--- config.mk ---
export PLATFORM = ihp-sg13g2
export DESIGN_NAME = qpsk_tx_chain
export DESIGN_NICKNAME = d
export VERILOG_FILES = /design/src/rtl/qpsk_tx_pkg.sv /design/src/rtl/prbs9_lfsr.sv /design/src/rtl/qpsk_tx_chain.sv
export SDC_FILE = /design/constraint.sdc
export NUM_CORES = 1
export LEC_CHECK = 0
export ABC_AREA = 1
export BUFFER_PORTS_ARGS = -buffer_cell sg13g2_buf_2
export CORE_MARGIN = 17
export CORE_UTILIZATION = 30
export CTS_CLUSTER_DIAMETER = 50
export CTS_CLUSTER_SIZE = 7
export DETAILED_ROUTE_END_ITERATION = 16
export PLACE_DENSITY_LB_ADDON = 0.08
export REMOVE_ABC_BUFFERS = 1
export SLEW_MARGIN = 40
export SYNTH_ARGS = -nofsm -noshare
export SYNTH_HDL_FRONTEND = slang
export SYNTH_HIERARCHICAL = 1
export SYNTH_SLANG_ARGS = --single-unit
--- constraint.sdc ---
create_clock -name clk -period 2.94 [get_ports clk]
set_input_delay 0.441 -clock clk [delete_from_list [all_inputs] [get_ports clk]]
set_output_delay 0.441 -clock clk [all_outputs]
set_load 0.02 [all_outputs]
--- src/rtl/qpsk_tx_pkg.sv ---
// qpsk_tx_pkg
// Shared constants for the single-rail QPSK transmit chain: oversampling,
// filter span, data widths, default LFSR seed, the 24-tap raised-cosine
// coefficient table and the ternary symbol type used by the shaping filter.
// Optional feature macro used by the chain: EXT_BIT_EN.

package qpsk_tx_pkg;

  localparam int OS     = 4;
  localparam int NBAUD  = 6;
  localparam int NTAPS  = OS * NBAUD;
  localparam int COEF_W = 8;
  localparam int OUT_W  = 8;
  localparam int ACC_W  = 16;

  localparam logic [8:0] SEED_DEFAULT = 9'b010101011;

  // Symbol values are restricted to -1, 0 and +1.
  typedef logic signed [1:0] sym_t;

  localparam sym_t SYM_POS = 2'sd1;
  localparam sym_t SYM_NEG = -2'sd1;

  // h[k] = round(127 * rc((k-12)/4)), beta = 0.5, T = 1.
  // Every fourth tap lands on a symbol-spaced zero crossing except the centre.
  localparam logic signed [COEF_W-1:0] COEF [NTAPS] = '{
    8'sd0,   8'sd1,   8'sd2,   8'sd3,
    8'sd0,  -8'sd7,  -8'sd15, -8'sd16,
    8'sd0,   8'sd33,  8'sd76,  8'sd113,
    8'sd127, 8'sd113, 8'sd76,  8'sd33,
    8'sd0,  -8'sd16, -8'sd15, -8'sd7,
    8'sd0,   8'sd3,   8'sd2,   8'sd1
  };

  // Bit 0 maps to +1, bit 1 maps to -1.
  function automatic sym_t map_bit(input logic b);
    return b ? SYM_NEG : SYM_POS;
  endfunction

endpackage

--- src/rtl/prbs9_lfsr.sv ---
// prbs9_lfsr
// Fibonacci PRBS9 generator, polynomial x^9 + x^5 + 1. Advances one step on
// each clock where en is high; output is the register MSB.
// Ports:
//   clk    in   clock
//   rst    in   asynchronous active-low reset (loads SEED)
//   en     in   advance enable
//   o_bit  out  current PRBS bit (lfsr[8])

module prbs9_lfsr
  import qpsk_tx_pkg::*;
#(
  parameter logic [8:0] SEED = SEED_DEFAULT
) (
  input  logic clk,
  input  logic rst,
  input  logic en,
  output logic o_bit
);

  logic [8:0] r_lfsr;

  always_ff @(posedge clk or negedge rst) begin
    if (!rst) begin
      r_lfsr <= SEED;
    end else if (en) begin
      r_lfsr <= {r_lfsr[7:0], r_lfsr[8] ^ r_lfsr[4]};
    end
  end

  assign o_bit = r_lfsr[8];

endmodule

--- src/rtl/qpsk_tx_chain.sv ---
// qpsk_tx_chain
// One QPSK rail: PRBS9 data bits, one per 4-clock symbol period, mapped to
// +/-1 and shaped by a 4x polyphase raised-cosine FIR (24 taps, 6 symbols).
// One 8-bit signed sample leaves per clock.
// Ports:
//   clk     in   sample clock
//   rst     in   asynchronous active-low reset
//   i_bit   in   external data bit (only when EXT_BIT_EN is defined)
//   o_prbs  out  current PRBS bit
//   o_tx    out  filtered sample, signed two's complement
// Macro EXT_BIT_EN: when defined, the symbol register loads i_bit instead of
// the PRBS bit; the PRBS generator and o_prbs keep running regardless.

module qpsk_tx_chain
  import qpsk_tx_pkg::*;
#(
  parameter logic [8:0] SEED = SEED_DEFAULT
) (
  input  logic                    clk,
  input  logic                    rst,
`ifdef EXT_BIT_EN
  input  logic                    i_bit,
`endif
  output logic                    o_prbs,
  output logic signed [OUT_W-1:0] o_tx
);

  localparam logic signed [ACC_W-1:0] OUT_MAX = ACC_W'((1 << (OUT_W - 1)) - 1);
  localparam logic signed [ACC_W-1:0] OUT_MIN = ACC_W'(-(1 << (OUT_W - 1)));

  function automatic logic signed [OUT_W-1:0] sat_out(input logic signed [ACC_W-1:0] x);
    if (x > OUT_MAX) begin
      return OUT_MAX[OUT_W-1:0];
    end else if (x < OUT_MIN) begin
      return OUT_MIN[OUT_W-1:0];
    end else begin
      return x[OUT_W-1:0];
    end
  endfunction

  logic [1:0]              r_phase;
  sym_t                    r_sym [NBAUD];
  logic                    w_step;
  logic                    w_bit_in;
  logic signed [ACC_W-1:0] w_acc;
  logic signed [ACC_W-1:0] w_shift;

  // Symbol boundary: the last clock of each 4-clock symbol period.
  assign w_step = (r_phase == 2'd3);

  prbs9_lfsr #(
    .SEED (SEED)
  ) u_prbs (
    .clk   (clk),
    .rst   (rst),
    .en    (w_step),
    .o_bit (o_prbs)
  );

`ifdef EXT_BIT_EN
  assign w_bit_in = i_bit;
`else
  assign w_bit_in = o_prbs;
`endif

  // Phase counter and symbol delay line
  always_ff @(posedge clk or negedge rst) begin
    if (!rst) begin
      r_phase <= 2'd0;
      for (int j = 0; j < NBAUD; j++) begin
        r_sym[j] <= '0;
      end
    end else begin
      r_phase <= r_phase + 2'd1;
      if (w_step) begin
        r_sym[0] <= map_bit(w_bit_in);
        for (int j = 1; j < NBAUD; j++) begin
          r_sym[j] <= r_sym[j-1];
        end
      end
    end
  end

  // Polyphase branch p uses taps h[4j+p]; with ternary symbols each product
  // reduces to add, subtract or skip.
  always_comb begin
    w_acc = '0;
    for (int j = 0; j < NBAUD; j++) begin
      case (r_sym[j])
        SYM_POS: w_acc = w_acc + ACC_W'(COEF[5'(OS * j) + 5'(r_phase)]);
        SYM_NEG: w_acc = w_acc - ACC_W'(COEF[5'(OS * j) + 5'(r_phase)]);
        default: ;
      endcase
    end
  end

  assign w_shift = w_acc >>> 1;

  // Output register
  always_ff @(posedge clk or negedge rst) begin
    if (!rst) begin
      o_tx <= '0;
    end else begin
      o_tx <= sat_out(w_shift);
    end
  end

endmodule

; Yosys cells after proc, flatten, opt, wreduce, memory -nomap -nowiden
; Memory sizes are Yosys's and may differ from the RTL's.
; Index checks and enable logic that the tools add are counted.
; W data, S select, Z words.
[totals]
romBits = 1536
register_bits = 31
mem_count = 6
output_inout_bits = 9
wordCells = 81
[memory_table]
columns = name, words, width, rd, rd_ports_with_merged_regs, write_ports, line
row1 = (name not given), 32, 8, 1, 0, 0, qpsk_tx_chain.sv:91  ; SYM_NEG: w_acc = w_acc - ACC_W'(COEF[5'(OS * j) + 5'(r_phase)]);
row2 = (name not given), 32, 8, 1, 0, 0, qpsk_tx_chain.sv:91
row3 = (name not given), 32, 8, 1, 0, 0, qpsk_tx_chain.sv:91
row4 = (name not given), 32, 8, 1, 0, 0, qpsk_tx_chain.sv:91
row5 = (name not given), 32, 8, 1, 0, 0, qpsk_tx_chain.sv:91
row6 = (name not given), 32, 8, 1, 0, 0, qpsk_tx_chain.sv:91
[op_classes]
bitwise_logic = 7
eq_ne = 13
addsub = 17
order_cmp = 8
mux = 21
[ops]
columns = operator, count
row1 = $pmux W16 S2, 6
row2 = $mux W8, 14
row3 = $add A16 B8 Y16, 5
row4 = $sub A16 B8 Y16, 5
row5 = $ge A6 B6 Y1 const B, 6
row6 = $not A5 Y6, 4
row7 = $gt A15 B8 Y1 const B, 1
row8 = $lt A15 B8 Y1 const B, 1
row9 = $eq A2 B2 Y1 const B, 7
row10 = $eq A2 B1 Y1 const B, 6
row11 = $add A4 B2 Y5 const A, 2
row12 = $add A5 B2 Y5 const A, 2
row13 = $sub A1 B8 Y9 const A, 1
row14 = $not A2 Y6, 1
row15 = $not A4 Y6, 1
row16 = $add A3 B2 Y4 const A, 1
row17 = $add A2 B1 Y2 const B, 1
row18 = $mux W2, 1
row19 = $xor A1 B1 Y1, 1

; Depth between registers and ports, before layout
; Gate-level depths: netlist (run 1).
[logic_depth]
depth_word = 19
mapped_depth = 39

; By module
; Netlist (run 1), hierarchy kept.
[modules_own_cells]
columns = module, area_each_um2, seq_area_each_um2, n_inst, cells_per_inst
row1 = qpsk_tx_chain, 5490.3, 1077.8, 1, 526
row2 = prbs9_lfsr, 754.8, 440.9, 1, 30

; Worst setup path before layout (run 1)
; Ideal clock, no wire load.
[synth_path]
path_type = reg2reg
from = reg r_phase[0]
to = reg o_tx[6]
arrival_time_ps = 2588
t_required_ps = 2822
period_less_slack_ps = 2706
setup_ps = 118
stages_incl_launch_ff = 35
slack_ps = 234
cell_sequence = dfrbpq_1 > buf_16 > xnor2_1 > nor2_1 > inv_1 > a21oi_2 > o21ai_1 > nand2_2 > xnor2_1 > o21ai_1 > nand2_2 > nand3_1 > nand3_1 > nand2_2 > nand2_2 > nand2_2 > xnor2_1 > nand2_2 > nand2_2 > nand2_2 > nand2_1 > inv_1 > nand2_1 > nand2_1 > nand2_1 > nand2_2 > nor2_2 > inv_1 > nand2_2 > nand3_1 > nor2_2 > nand2b_2 > nand2_1 > nand2_1 > nand2_1
[synth_between]
elab_chain_cells = 19
word_cells_on_any_way = 50
[synth_lines]
columns = element, line
row1 = from (decl), qpsk_tx_chain.sv:41  ; logic [1:0] r_phase;
row2 = from (signal assigned), qpsk_tx_chain.sv:74  ; r_phase <= r_phase + 2'd1;
row3 = $not A2 Y6 (implied by the code), "qpsk_tx_chain.sv:90, qpsk_tx_chain.sv:91"
row4 = $mem_v2 Z32 W8, --
row5 = $mux W8 (implied by the code) (2 in series), qpsk_tx_chain.sv:91
row6 = $sub A1 B8 Y9, qpsk_tx_chain.sv:91
row7 = $pmux W16 S2, qpsk_tx_chain.sv:89  ; case (r_sym[j])
row8 = $sub A16 B8 Y16 or $add A16 B8 Y16 (tied branches), "qpsk_tx_chain.sv:91, qpsk_tx_chain.sv:90"
row9 = $pmux W16 S2, qpsk_tx_chain.sv:89
row10 = $sub A16 B8 Y16 or $add A16 B8 Y16 (tied branches), "qpsk_tx_chain.sv:91, qpsk_tx_chain.sv:90"
row11 = [... 2 more ...], --
row12 = $pmux W16 S2, qpsk_tx_chain.sv:89
row13 = $sub A16 B8 Y16 or $add A16 B8 Y16 (tied branches), "qpsk_tx_chain.sv:91, qpsk_tx_chain.sv:90"
row14 = $pmux W16 S2, qpsk_tx_chain.sv:89
row15 = $sub A16 B8 Y16 or $add A16 B8 Y16 (tied branches), "qpsk_tx_chain.sv:91, qpsk_tx_chain.sv:90"
row16 = $pmux W16 S2 (*), qpsk_tx_chain.sv:89
row17 = $lt A15 B8 Y1, qpsk_tx_chain.sv:34  ; end else if (x < OUT_MIN) begin
row18 = $mux W8, qpsk_tx_chain.sv:34
row19 = $mux W8 (*), qpsk_tx_chain.sv:32  ; if (x > OUT_MAX) begin
row20 = to (signal assigned), qpsk_tx_chain.sv:104  ; o_tx <= sat_out(w_shift);
row21 = to (decl), qpsk_tx_chain.sv:25  ; output logic signed [OUT_W-1:0] o_tx
; Mark *: on every way between the ends. The rest lies on a longest branch, timed or not. The select of a mux whose other input is x is not followed.
; A chain may end at the register's enable or synchronous reset.

; Final worst setup path (run 1)
[layout_path]
from = reg r_phase[1]
to = reg o_tx[6]
; Same word-level chain as after synthesis.

==> results of run 1 <==
[state kept, by name, indices dropped and copies added, names as in the netlist]
register       flops
r_sym             12
u_prbs/r_lfsr      9
o_tx               8
r_phase            2
[placed cells by master, fill, tap and decap left out]
| cell | instances |
|---|---|
| sg13g2_a21o_1 | 2 |
| sg13g2_a21oi_1 | 22 |
| sg13g2_a21oi_2 | 19 |
| sg13g2_a22oi_1 | 2 |
| sg13g2_and2_1 | 1 |
| sg13g2_buf_1 | 128 |
| sg13g2_buf_2 | 24 |
| sg13g2_buf_4 | 2 |
| sg13g2_buf_8 | 10 |
| sg13g2_dfrbpq_1 | 29 |
| sg13g2_dfrbpq_2 | 2 |
| sg13g2_inv_1 | 56 |
| sg13g2_inv_2 | 5 |
| sg13g2_inv_4 | 1 |
| sg13g2_mux2_1 | 2 |
| sg13g2_nand2_1 | 117 |
| sg13g2_nand2_2 | 72 |
| sg13g2_nand2b_1 | 7 |
| sg13g2_nand2b_2 | 1 |
| sg13g2_nand3_1 | 80 |
| sg13g2_nand3b_1 | 2 |
| sg13g2_nand4_1 | 1 |
| sg13g2_nor2_1 | 35 |
| sg13g2_nor2_2 | 14 |
| sg13g2_nor2b_1 | 3 |
| sg13g2_nor2b_2 | 4 |
| sg13g2_nor3_1 | 3 |
| sg13g2_nor4_1 | 1 |
| sg13g2_o21ai_1 | 34 |
| sg13g2_xnor2_1 | 22 |
| sg13g2_xor2_1 | 4 |
[per-stage QoR]
| step | std cells | worst slack, ns |
|---|---|---|
| after global placement | 654 | -0.114 |
| after detailed placement | 654 | -0.144 |
| final | 705 | -0.109 |
| after CTS | 688 | -0.0578 |
| after global routing | 705 | -0.450 |
| after floorplan | 540 | 0.146 |
[cell usage after synthesis (3+ instances only)]
master,number,area share (%)
sg13g2_nor2b_1,5,0.73
sg13g2_xnor2_1,22,5.1
sg13g2_o21ai_1,34,4.9
sg13g2_buf_16,3,2.2
sg13g2_inv_1,58,5.1
sg13g2_a21oi_2,13,3.0
sg13g2_nor2_1,40,4.6
sg13g2_buf_2,4,0.58
sg13g2_buf_1,6,0.70
sg13g2_nand3_1,80,12
sg13g2_a21oi_1,28,4.1
sg13g2_nand2b_1,7,1.0
sg13g2_dfrbpq_1,31,24
sg13g2_nor2_2,9,1.6
sg13g2_nand2_1,140,16
sg13g2_nor3_1,3,0.44
sg13g2_xor2_1,4,0.93
sg13g2_nand2_2,49,8.5
[area by class of cell]
type | count | area (um2)
multi-input combinational | 448 | 4250
clock buffer | 9 | 212
timing repair buffer | 155 | 1200
inverter | 61 | 347
sequential | 31 | 1520
clock inverter | 1 | 5.44
fill | 1378 | 12600
[where the power goes]
part | total (mW) | internal, mW | switching [mW]
sequential | 0.542 | 0.542 | 0
clock | 0.359 | 0.225 | 0.133
combinational | 0.00687 | 0.00116 | 0.00562
[cell families (layout without fill, tap and decap cells)]
group | count (synthesis) | after routing | synth area share [%]
DFF | 31 | 31 | 24.3
AOI/OAI and AO/OA | 79 | 79 | 12.8
buffers and inverters | 77 | 226 | 9.91
muxes | 2 | 2 | 0.581
and+or+nand+nor | 341 | 341 | 46.4
xor gates and xnor gates | 26 | 26 | 6.04
[path summary, 6_finish.rpt]
kind,from,endpoint,cells after the start
setup / recovery,r_phase[1]$_DFF_PN0_,o_tx[6]$_DFF_PN0_,37
hold / removal,u_prbs/r_lfsr[2]$_DFFE_PN0P_,u_prbs/r_lfsr[3]$_DFFE_PN1P_,1
setup reg to reg,r_phase[1]$_DFF_PN0_,o_tx[6]$_DFF_PN0_,37
hold reg to reg,u_prbs/r_lfsr[2]$_DFFE_PN0P_,u_prbs/r_lfsr[3]$_DFFE_PN1P_,1
max in group asynchronous,rst,o_tx[6]$_DFF_PN0_,3
min in group asynchronous,rst,u_prbs/r_lfsr[5]$_DFFE_PN1P_,1
[what timing repair did]
item                                   CTS  global route
pin swaps                               25            30
resized for setup                       24            25
endpoints found under the hold margin    0             0
setup buffers                           24            20
setup endpoints to repair                5             6
[per-layer routing]
layer | routed length [um] | vias to the layer above
Metal4 | 225 | 4
Metal3 | 5500 | 50
Metal5 | 39 | -
Metal1 | - | 2106
Metal2 | 7610 | 1578
==> metrics, run 1 <==
dpl cell area 0.00685 mm2; required time of the worst setup path 2.99 ns; relative slew slack 85.1%; area grow syn2layout 20.7%; Highest Clock Rate 0.328 GHz; cell area after synthesis 0.00625 mm2; setup repair after global routing missed its margin true; Max Root-Sink Buffers 2; gr usage total 5.74%; number of max-cap violations 0; result of the run complete, but fails checks; fraction of the yosys area taken by sequential cells 24.3%; most used flip-flop cell after synthesis sg13g2_dfrbpq_1; Slew @ Worst Pin 0.374 ns; Total Power 0.908 mW; die height 178 um; number of sinks handled by clock tree synthesis 31; power per unit of standard cell area 120 mW/mm2; floorplan die width 178 um; antenna violations before repair 0; count of unresolved DRC violations after routing 0; global-route wire length before repair 21.7 mm; fraction of final layout cells sized beyond drive strength 1 21.8%; hold buffer count at cts 0; buffers plus inverters on the worst setup path 11; number of nets at the end of the flow 708; GR Layer Usage Metal3 8.87%; cell type of the slowest stage on the worst timing path sg13g2_o21ai_1; clock edge transition at the registers on the reported setup and hold paths 0.03 ns; count of input and output buffers 10; pins over their fanout limit 0; 1st-pass router iterations 4; final critical-path setup slack -0.109 ns; Detail Placement HPWL 10.6 mm; crit-path most repeated cell sg13g2_nand2_2; IR Drop Worst-Case VDD 13.3 mV; number of unique standard cell types used by synthesis 31; later-pin clock latency in the skew report 0.17 ns; Largest delay share family, worst path simple AND/OR/NAND/NOR gates; final worst-path cycle share 104%; kind of path behind the tightest hold check reg -> reg; overall die area 0.0318 mm2; weighted congestion reported at the end of routability-driven placement 0.444; violations in the final reports negative setup slack; worst setup path category reg -> reg; Core Footprint 0.0201 mm2; most used routing layer in global routing Metal2; CTS tree done; FP Rows 37; critical path data arrival time 3.10 ns; Final Hold Viols 0; syn_area_per_cell 11.2 um2; Final Util 37.4%; aggregate negative setup slack -0.243 ns; Inserted Clock Buffers 9; final setup violation count 3; clock root buffer master sg13g2_buf_8; Initial Utilization 31.0%; number of DRC markers after the initial detailed-route iteration 170; CTS H-Tree Depth 3; nature of the critical path startpoint register; static leakage 817 nW; grt ovf 0; fraction of Metal2 tracks used by global routing 14.7%; via count of the routed design 3738; final antenna diode count 0; maximum number of pins on one net before global-route repair 9; maximum fanout along the worst path 6; number of global-route vias before repair 3687; number of flip-flops and latches in the synthesized netlist 31; Routed WL 13.4 mm; Tapcell Cnt 0; Crit. End Element register; slowest cell delay on critical path 0.20 ns; final count of pins violating max slew 0; routed vias/inst 5.30; final worst path period need 3.05 ns; Top Ports 11; reg-to-reg slack, setup -0.11 ns; final setup skew 0.00287 ns; detailed-route wire length per cell 19.0 um; Metal4 usage 0%; remaining antenna violation count 0; final hold slack 0.274 ns; Synth Instances 556; final std cell area, no fill 0.00754 mm2; total of warnings raised by yosys 4
Power figures use the tool's default switching activity.
==> run 2, diff against run 1 <==
--- a/config.mk
+++ b/config.mk
@@ -12,6 +12,7 @@
 export CTS_CLUSTER_DIAMETER = 50
 export CTS_CLUSTER_SIZE = 7
 export DETAILED_ROUTE_END_ITERATION = 16
+export GPL_TIMING_DRIVEN = 0
 export PLACE_DENSITY_LB_ADDON = 0.08
 export REMOVE_ABC_BUFFERS = 1
 export SLEW_MARGIN = 40
==> metrics, run 2 (synthesized netlist as in run 1, its figures left out) <==
setup repair after global routing missed its margin true; sum of routed wire segments on Metal2 7.37 mm (-3.1%); worst setup path category reg -> reg; count of input and output buffers 10 (unchanged); FP Rows 37 (unchanged); via count of the routed design 3577 (-4.3%); sum of Metal3 wire segment lengths after detailed routing 5.65 mm (+2.8%); max reg flops 12 (unchanged); Top Ports 11 (unchanged); Core Footprint 0.0201 mm2 (unchanged); gr usage total 5.75% (+0.0093 points); violations in the final reports negative setup slack; static leakage 828 nW (+1.4%); final setup skew 0.00374 ns (+0.000866 ns); reg-to-reg slack, setup -0.22 ns (-0.11 ns); CTS H-Tree Depth 3 (unchanged); number of DRC markers after the initial detailed-route iteration 203 (+19%); register with the highest flop count r_sym; relative slew slack 86.0% (+0.91 points); logic depth of the worst register-to-register path 37 (unchanged); most common library cell in the layout ignoring fill and taps sg13g2_nand2_1; filler cell count 1430 (+3.8%); weighted congestion reported at the end of routability-driven placement 0.442 (-0.43%); floorplan die width 178 um (unchanged); crit-path most repeated cell sg13g2_nand2_2; routed vias/inst 5.49 (+3.6%); pins over their fanout limit 0 (unchanged); CTS tree done; final worst-path cycle share 108% (+3.9 points); final setup violation count 5 (+2); final critical-path setup slack -0.222 ns (-0.113 ns); area grow syn2layout 14.3%; Total Power 0.903 mW (-0.57%); cell type of the slowest stage on the worst timing path sg13g2_dfrbpq_2; final worst path period need 3.16 ns (+0.113 ns); remaining antenna violation count 0 (unchanged); Highest Clock Rate 0.316 GHz (-3.6%); Reg area 0.00152 mm2 (unchanged); startpoint of the worst register-to-register path r_phase[1]$_DFF_PN0_; die height 178 um (unchanged); clock edge transition at the registers on the reported setup and hold paths 0.03 ns (about the same); kind of path behind the tightest hold check reg -> reg; Final Hold Viols 0 (unchanged); number of sinks handled by clock tree synthesis 31 (unchanged); nature of the critical path startpoint register; Largest delay share family, worst path simple AND/OR/NAND/NOR gates; slowest cell delay on critical path 0.19 ns (about the same); global-route wire length before repair 21.5 mm (-0.99%); result of the run complete, but fails checks; grt ovf 0 (unchanged); 1st-pass router iterations 4 (unchanged); overall die area 0.0318 mm2 (unchanged); Metal4 Wirelength 364 um (+62%); Detail Placement HPWL 10.5 mm (-0.51%); Max Root-Sink Buffers 2 (unchanged); later-pin clock latency in the skew report 0.17 ns (about the same); Crit. End Element register; worst hold path startpoint u_prbs/r_lfsr[2]$_DFFE_PN0P_; maximum fanout along the worst path 7 (+1); destination of the worst hold path u_prbs/r_lfsr[3]$_DFFE_PN1P_; clock root buffer master sg13g2_buf_8; number of nets at the end of the flow 654 (-7.6%); antenna violations before repair 0 (unchanged); hold buffer count at cts 0 (unchanged); count of unresolved DRC violations after routing 0 (unchanged); Inserted Clock Buffers 9 (unchanged); maximum number of pins on one net before global-route repair 9 (unchanged); detailed-route wire length per cell 20.6 um (+8.4%); worst setup path start r_phase[1]$_DFF_PN0_; area of combinational cells with multiple inputs 0.00425 mm2 (about the same); commonest cells after routing, fill and taps aside 118 x sg13g2_nand2_1, 83 x sg13g2_buf_1, 80 x sg13g2_nand3_1; Final Util 35.4% (-2.0 points); Routed WL 13.4 mm (+0.13%); Initial Utilization 31.0% (unchanged); worst flop-to-flop path endpoint o_tx[6]$_DFF_PN0_; Tapcell Cnt 0 (unchanged); required time of the worst setup path 2.99 ns (about the same); final std cell area, no fill 0.00714 mm2 (-5.3%); fraction of final layout cells sized beyond drive strength 1 21.7% (-0.18 points); power per unit of standard cell area 126 mW/mm2 (+5.0%); final antenna diode count 0 (unchanged); number of global-route vias before repair 3528 (-4.3%); buffers plus inverters on the worst setup path 10 (-1); Slew @ Worst Pin 0.351 ns (-0.0229 ns); worst hold path depth 1 (unchanged); critical path data arrival time 3.21 ns (+0.11 ns); final count of pins violating max slew 0 (unchanged); IR Drop Worst-Case VDD 4.21 mV (-68%); dpl cell area 0.00628 mm2 (-8.4%); aggregate negative setup slack -0.732 ns (-0.489 ns); number of max-cap violations 0 (unchanged); Regs by FF count r_sym: 12 flops, u_prbs/r_lfsr: 9 flops, o_tx: 8 flops
run 2: cell count changes in the layout (fill, tap and decap cells not counted), moves of 2 or more:
cell,before,now
sg13g2_a21oi_2,19,17
sg13g2_buf_2,24,13
sg13g2_inv_1,56,59
sg13g2_buf_1,128,83
sg13g2_inv_2,5,2
sg13g2_a21oi_1,22,24
run 2: final cells by class:
cell class | count | share of cell area [%]
inverter | 61 | 4.78
timing repair buffer | 101 | 11.4
clock inverter | 1 | 0.0763
sequential | 31 | 21.3
multi-input combinational | 448 | 59.5
clock buffer | 9 | 2.97
run 2: report_power, final:
part / total (mW) / switching, mW / internal, mW
registers: 0.542 / 0 / 0.542
clock network: 0.353 / 0.127 / 0.225
logic: 0.00748 / 0.00607 / 0.00133
total: 0.903 / 0.134 / 0.768
run 2: metrics by stage:
stage | std cells | hold slack [ns] | setup WS (ns)
floorplan | 540 | 0.254 | 0.146
global placement | 550 | 0.261 | -0.409
detailed placement | 580 | 0.269 | -0.622
CTS | 613 | 0.275 | -0.148
global route | 651 | 0.288 | -0.552
finish | 651 | 0.275 | -0.222
run 2: worst max-delay path by stage:
stage                         to  slack [ns]  cells past startpoint
4_1_cts        o_tx[6]$_DFF_PN0_       -0.15                     40
3_3_place_gp   o_tx[6]$_DFF_PN0_       -0.41                     30
6_report       o_tx[6]$_DFF_PN0_       -0.22                     37
3_5_place_dp   o_tx[7]$_DFF_PN0_       -0.62                     28
5_1_grt        o_tx[6]$_DFF_PN0_       -0.55                     36
2_1_floorplan  o_tx[6]$_DFF_PN0_        0.15                     33
run 2: routing by layer:
layer   vias to the layer above  GRT usage [%]  part of all wire [%]
Metal1                     2007              -                     -
Metal4                        0              0                   2.7
Metal2                     1512           14.4                    55
Metal3                       58           9.12                    42
Metal5                        -              0                     0
run 2: what timing repair did:
item,in CTS,in global routing
resized for setup,18,27
setup buffers,24,39
pin swaps,15,34
setup endpoints to repair,6,7
cloned,0,0
==> run 3, diff against run 2 <==
--- a/config.mk
+++ b/config.mk
@@ -15,6 +15,7 @@
 export GPL_TIMING_DRIVEN = 0
 export PLACE_DENSITY_LB_ADDON = 0.08
 export REMOVE_ABC_BUFFERS = 1
+export SETUP_SLACK_MARGIN = 0.3
 export SLEW_MARGIN = 40
 export SYNTH_ARGS = -nofsm -noshare
 export SYNTH_HDL_FRONTEND = slang
==> metrics, run 3 (synthesized netlist as in run 1, its figures left out) <==
kind of path behind the tightest hold check reg -> reg; final count of pins violating max slew 0 (unchanged); clock edge transition at the registers on the reported setup and hold paths 0.03 ns (about the same); floorplan die width 178 um (unchanged); CTS tree done; via count of the routed design 3754 (+4.9%); 1st-pass router iterations 4 (unchanged); detailed-route wire length per cell 20.4 um (-0.66%); pins over their fanout limit 0 (unchanged); maximum fanout along the worst path 7 (unchanged); Slew @ Worst Pin 0.352 ns (+0.00110 ns); CTS H-Tree Depth 3 (unchanged); number of max-cap violations 0 (unchanged); setup repair after global routing missed its margin true; number of sinks handled by clock tree synthesis 31 (unchanged); most common library cell in the layout ignoring fill and taps sg13g2_nand2_1; Highest Clock Rate 0.320 GHz (+1.2%); filler cell count 1410 (-1.4%); count of input and output buffers 10 (unchanged); final antenna diode count 0 (unchanged); sum of Metal3 wire segment lengths after detailed routing 5.80 mm (+2.6%); Detail Placement HPWL 10.5 mm (unchanged); IR Drop Worst-Case VDD 2.63 mV (-37%); maximum number of pins on one net before global-route repair 9 (unchanged); number of DRC markers after the initial detailed-route iteration 216 (+6.4%); remaining antenna violation count 0 (unchanged); worst setup timing slack at the placement stage -0.622 ns (unchanged); Cells after DPL 580 (unchanged); number of global-route vias before repair 3671 (+4.1%); Metal4 Wirelength 284 um (-22%); Regs by FF count r_sym: 12 flops, u_prbs/r_lfsr: 9 flops, o_tx: 8 flops; Crit. End Element register; number of nets at the end of the flow 682 (+4.3%); slowest cell delay on critical path 0.19 ns (about the same); commonest cells after routing, fill and taps aside 115 x sg13g2_nand2_1, 107 x sg13g2_buf_1, 80 x sg13g2_nand3_1; area grow syn2layout 18.3%; routed vias/inst 5.53 (+0.62%); required time of the worst setup path 2.99 ns (about the same); Final Util 36.7% (+1.2 points); violations in the final reports negative setup slack; Core Footprint 0.0201 mm2 (unchanged); antenna violations before repair 0 (unchanged); power per unit of standard cell area 123 mW/mm2 (-3.1%); Top Ports 11 (unchanged); final setup violation count 5 (unchanged); Inserted Clock Buffers 9 (unchanged); FP Rows 37 (unchanged); relative slew slack 86.0% (about the same); grt ovf 0 (unchanged); Max Root-Sink Buffers 2 (unchanged); worst setup path category reg -> reg; Routed WL 13.9 mm (+3.6%); gr usage total 5.98% (+0.24 points); clock root buffer master sg13g2_buf_8; sum of routed wire segments on Metal2 7.79 mm (+5.7%); overall die area 0.0318 mm2 (unchanged); weighted congestion reported at the end of routability-driven placement 0.442 (unchanged); Tapcell Cnt 0 (unchanged); cell type of the slowest stage on the worst timing path sg13g2_dfrbpq_2; fraction of final layout cells sized beyond drive strength 1 21.9% (+0.29 points); final critical-path setup slack -0.184 ns (+0.0380 ns); global-route wire length before repair 22.5 mm (+4.4%); hold buffer count at cts 0 (unchanged); crit-path most repeated cell sg13g2_nand2_2; Final Hold Viols 0 (unchanged); final setup skew 0.00238 ns (-0.00135 ns); final instance count without filler cells 679 (+4.3%); die height 178 um (unchanged); final worst path period need 3.12 ns (-0.0380 ns); max reg flops 12 (unchanged); final std cell area, no fill 0.00739 mm2 (+3.5%); register with the highest flop count r_sym; nature of the critical path startpoint register; result of the run complete, but fails checks; critical path data arrival time 3.18 ns (-0.03 ns); Initial Utilization 31.0% (unchanged); count of unresolved DRC violations after routing 0 (unchanged); later-pin clock latency in the skew report 0.17 ns (about the same); static leakage 817 nW (-1.3%); dpl cell area 0.00628 mm2 (unchanged); final worst-path cycle share 106% (-1.3 points)
-- run 3: metal layers --
metal   up-vias  part of all wire, %  track usage, %
Metal5        -                    0               0
Metal4        0                  2.0               0
Metal3       69                   42            9.26
Metal2     1622                   56            15.3
Metal1     2063                    -               -
-- run 3: final timing paths --
| kind | slack, ns | cells past startpoint | from | endpoint |
|---|---|---|---|---|
| worst max-delay path | -0.18 | 34 | r_phase[1]$_DFF_PN0_ | o_tx[6]$_DFF_PN0_ |
| max in group asynchronous | 1.52 | 5 | rst | u_prbs/r_lfsr[7]$_DFFE_PN1P_ |
| worst min register to register | 0.28 | 1 | u_prbs/r_lfsr[2]$_DFFE_PN0P_ | u_prbs/r_lfsr[3]$_DFFE_PN1P_ |
| worst max register to register | -0.18 | 34 | r_phase[1]$_DFF_PN0_ | o_tx[6]$_DFF_PN0_ |
| min in group asynchronous | 0.71 | 2 | rst | o_tx[1]$_DFF_PN0_ |
| worst min-delay path | 0.28 | 1 | u_prbs/r_lfsr[2]$_DFFE_PN0P_ | u_prbs/r_lfsr[3]$_DFFE_PN1P_ |
-- run 3: repair_timing --
item	4_1_cts	5_1_grt
pin swaps	24	30
setup endpoints to repair	8	8
setup buffers	66	23
gates resized for setup	35	17
-- run 3: area by class of cell --
class / count / area [um2] / area share [%]
Sequential cell: 31 / 1520 / 20.6
Timing Repair Buffer: 129 / 1040 / 14.1
Clock buffer: 9 / 212 / 2.87
Multi-Input combinational cell: 448 / 4260 / 57.7
Clock inverter: 1 / 5.44 / 0.0737
Inverter: 61 / 347 / 4.69
-- run 3: power by group --
part | switching (mW) | internal (mW) | total [mW]
clock | 0.130 | 0.225 | 0.356
sequential | 0 | 0.542 | 0.542
combinational | 0.00617 | 0.00133 | 0.00758
total | 0.136 | 0.768 | 0.905
-- run 3: through the flow --
| stage | total power, mW | TNS, ns | hold slack, ns |
|---|---|---|---|
| after floorplan | 0.546 | 0 | 0.254 |
| after global placement | 0.551 | -1.49 | 0.261 |
| after detailed placement | 0.553 | -2.57 | 0.269 |
| after CTS | 0.915 | -0.416 | 0.275 |
| after global routing | 0.935 | -2.35 | 0.288 |
| final | 0.905 | -0.662 | 0.275 |
-- run 3: critical path: cells and delay by family (launching register included) --
kind	cells	cell delay, ns
buf+inv	6	0.53
xor+xnor	2	0.23
compound gates	7	0.73
simple gates	19	1.33
flops	1	0.19
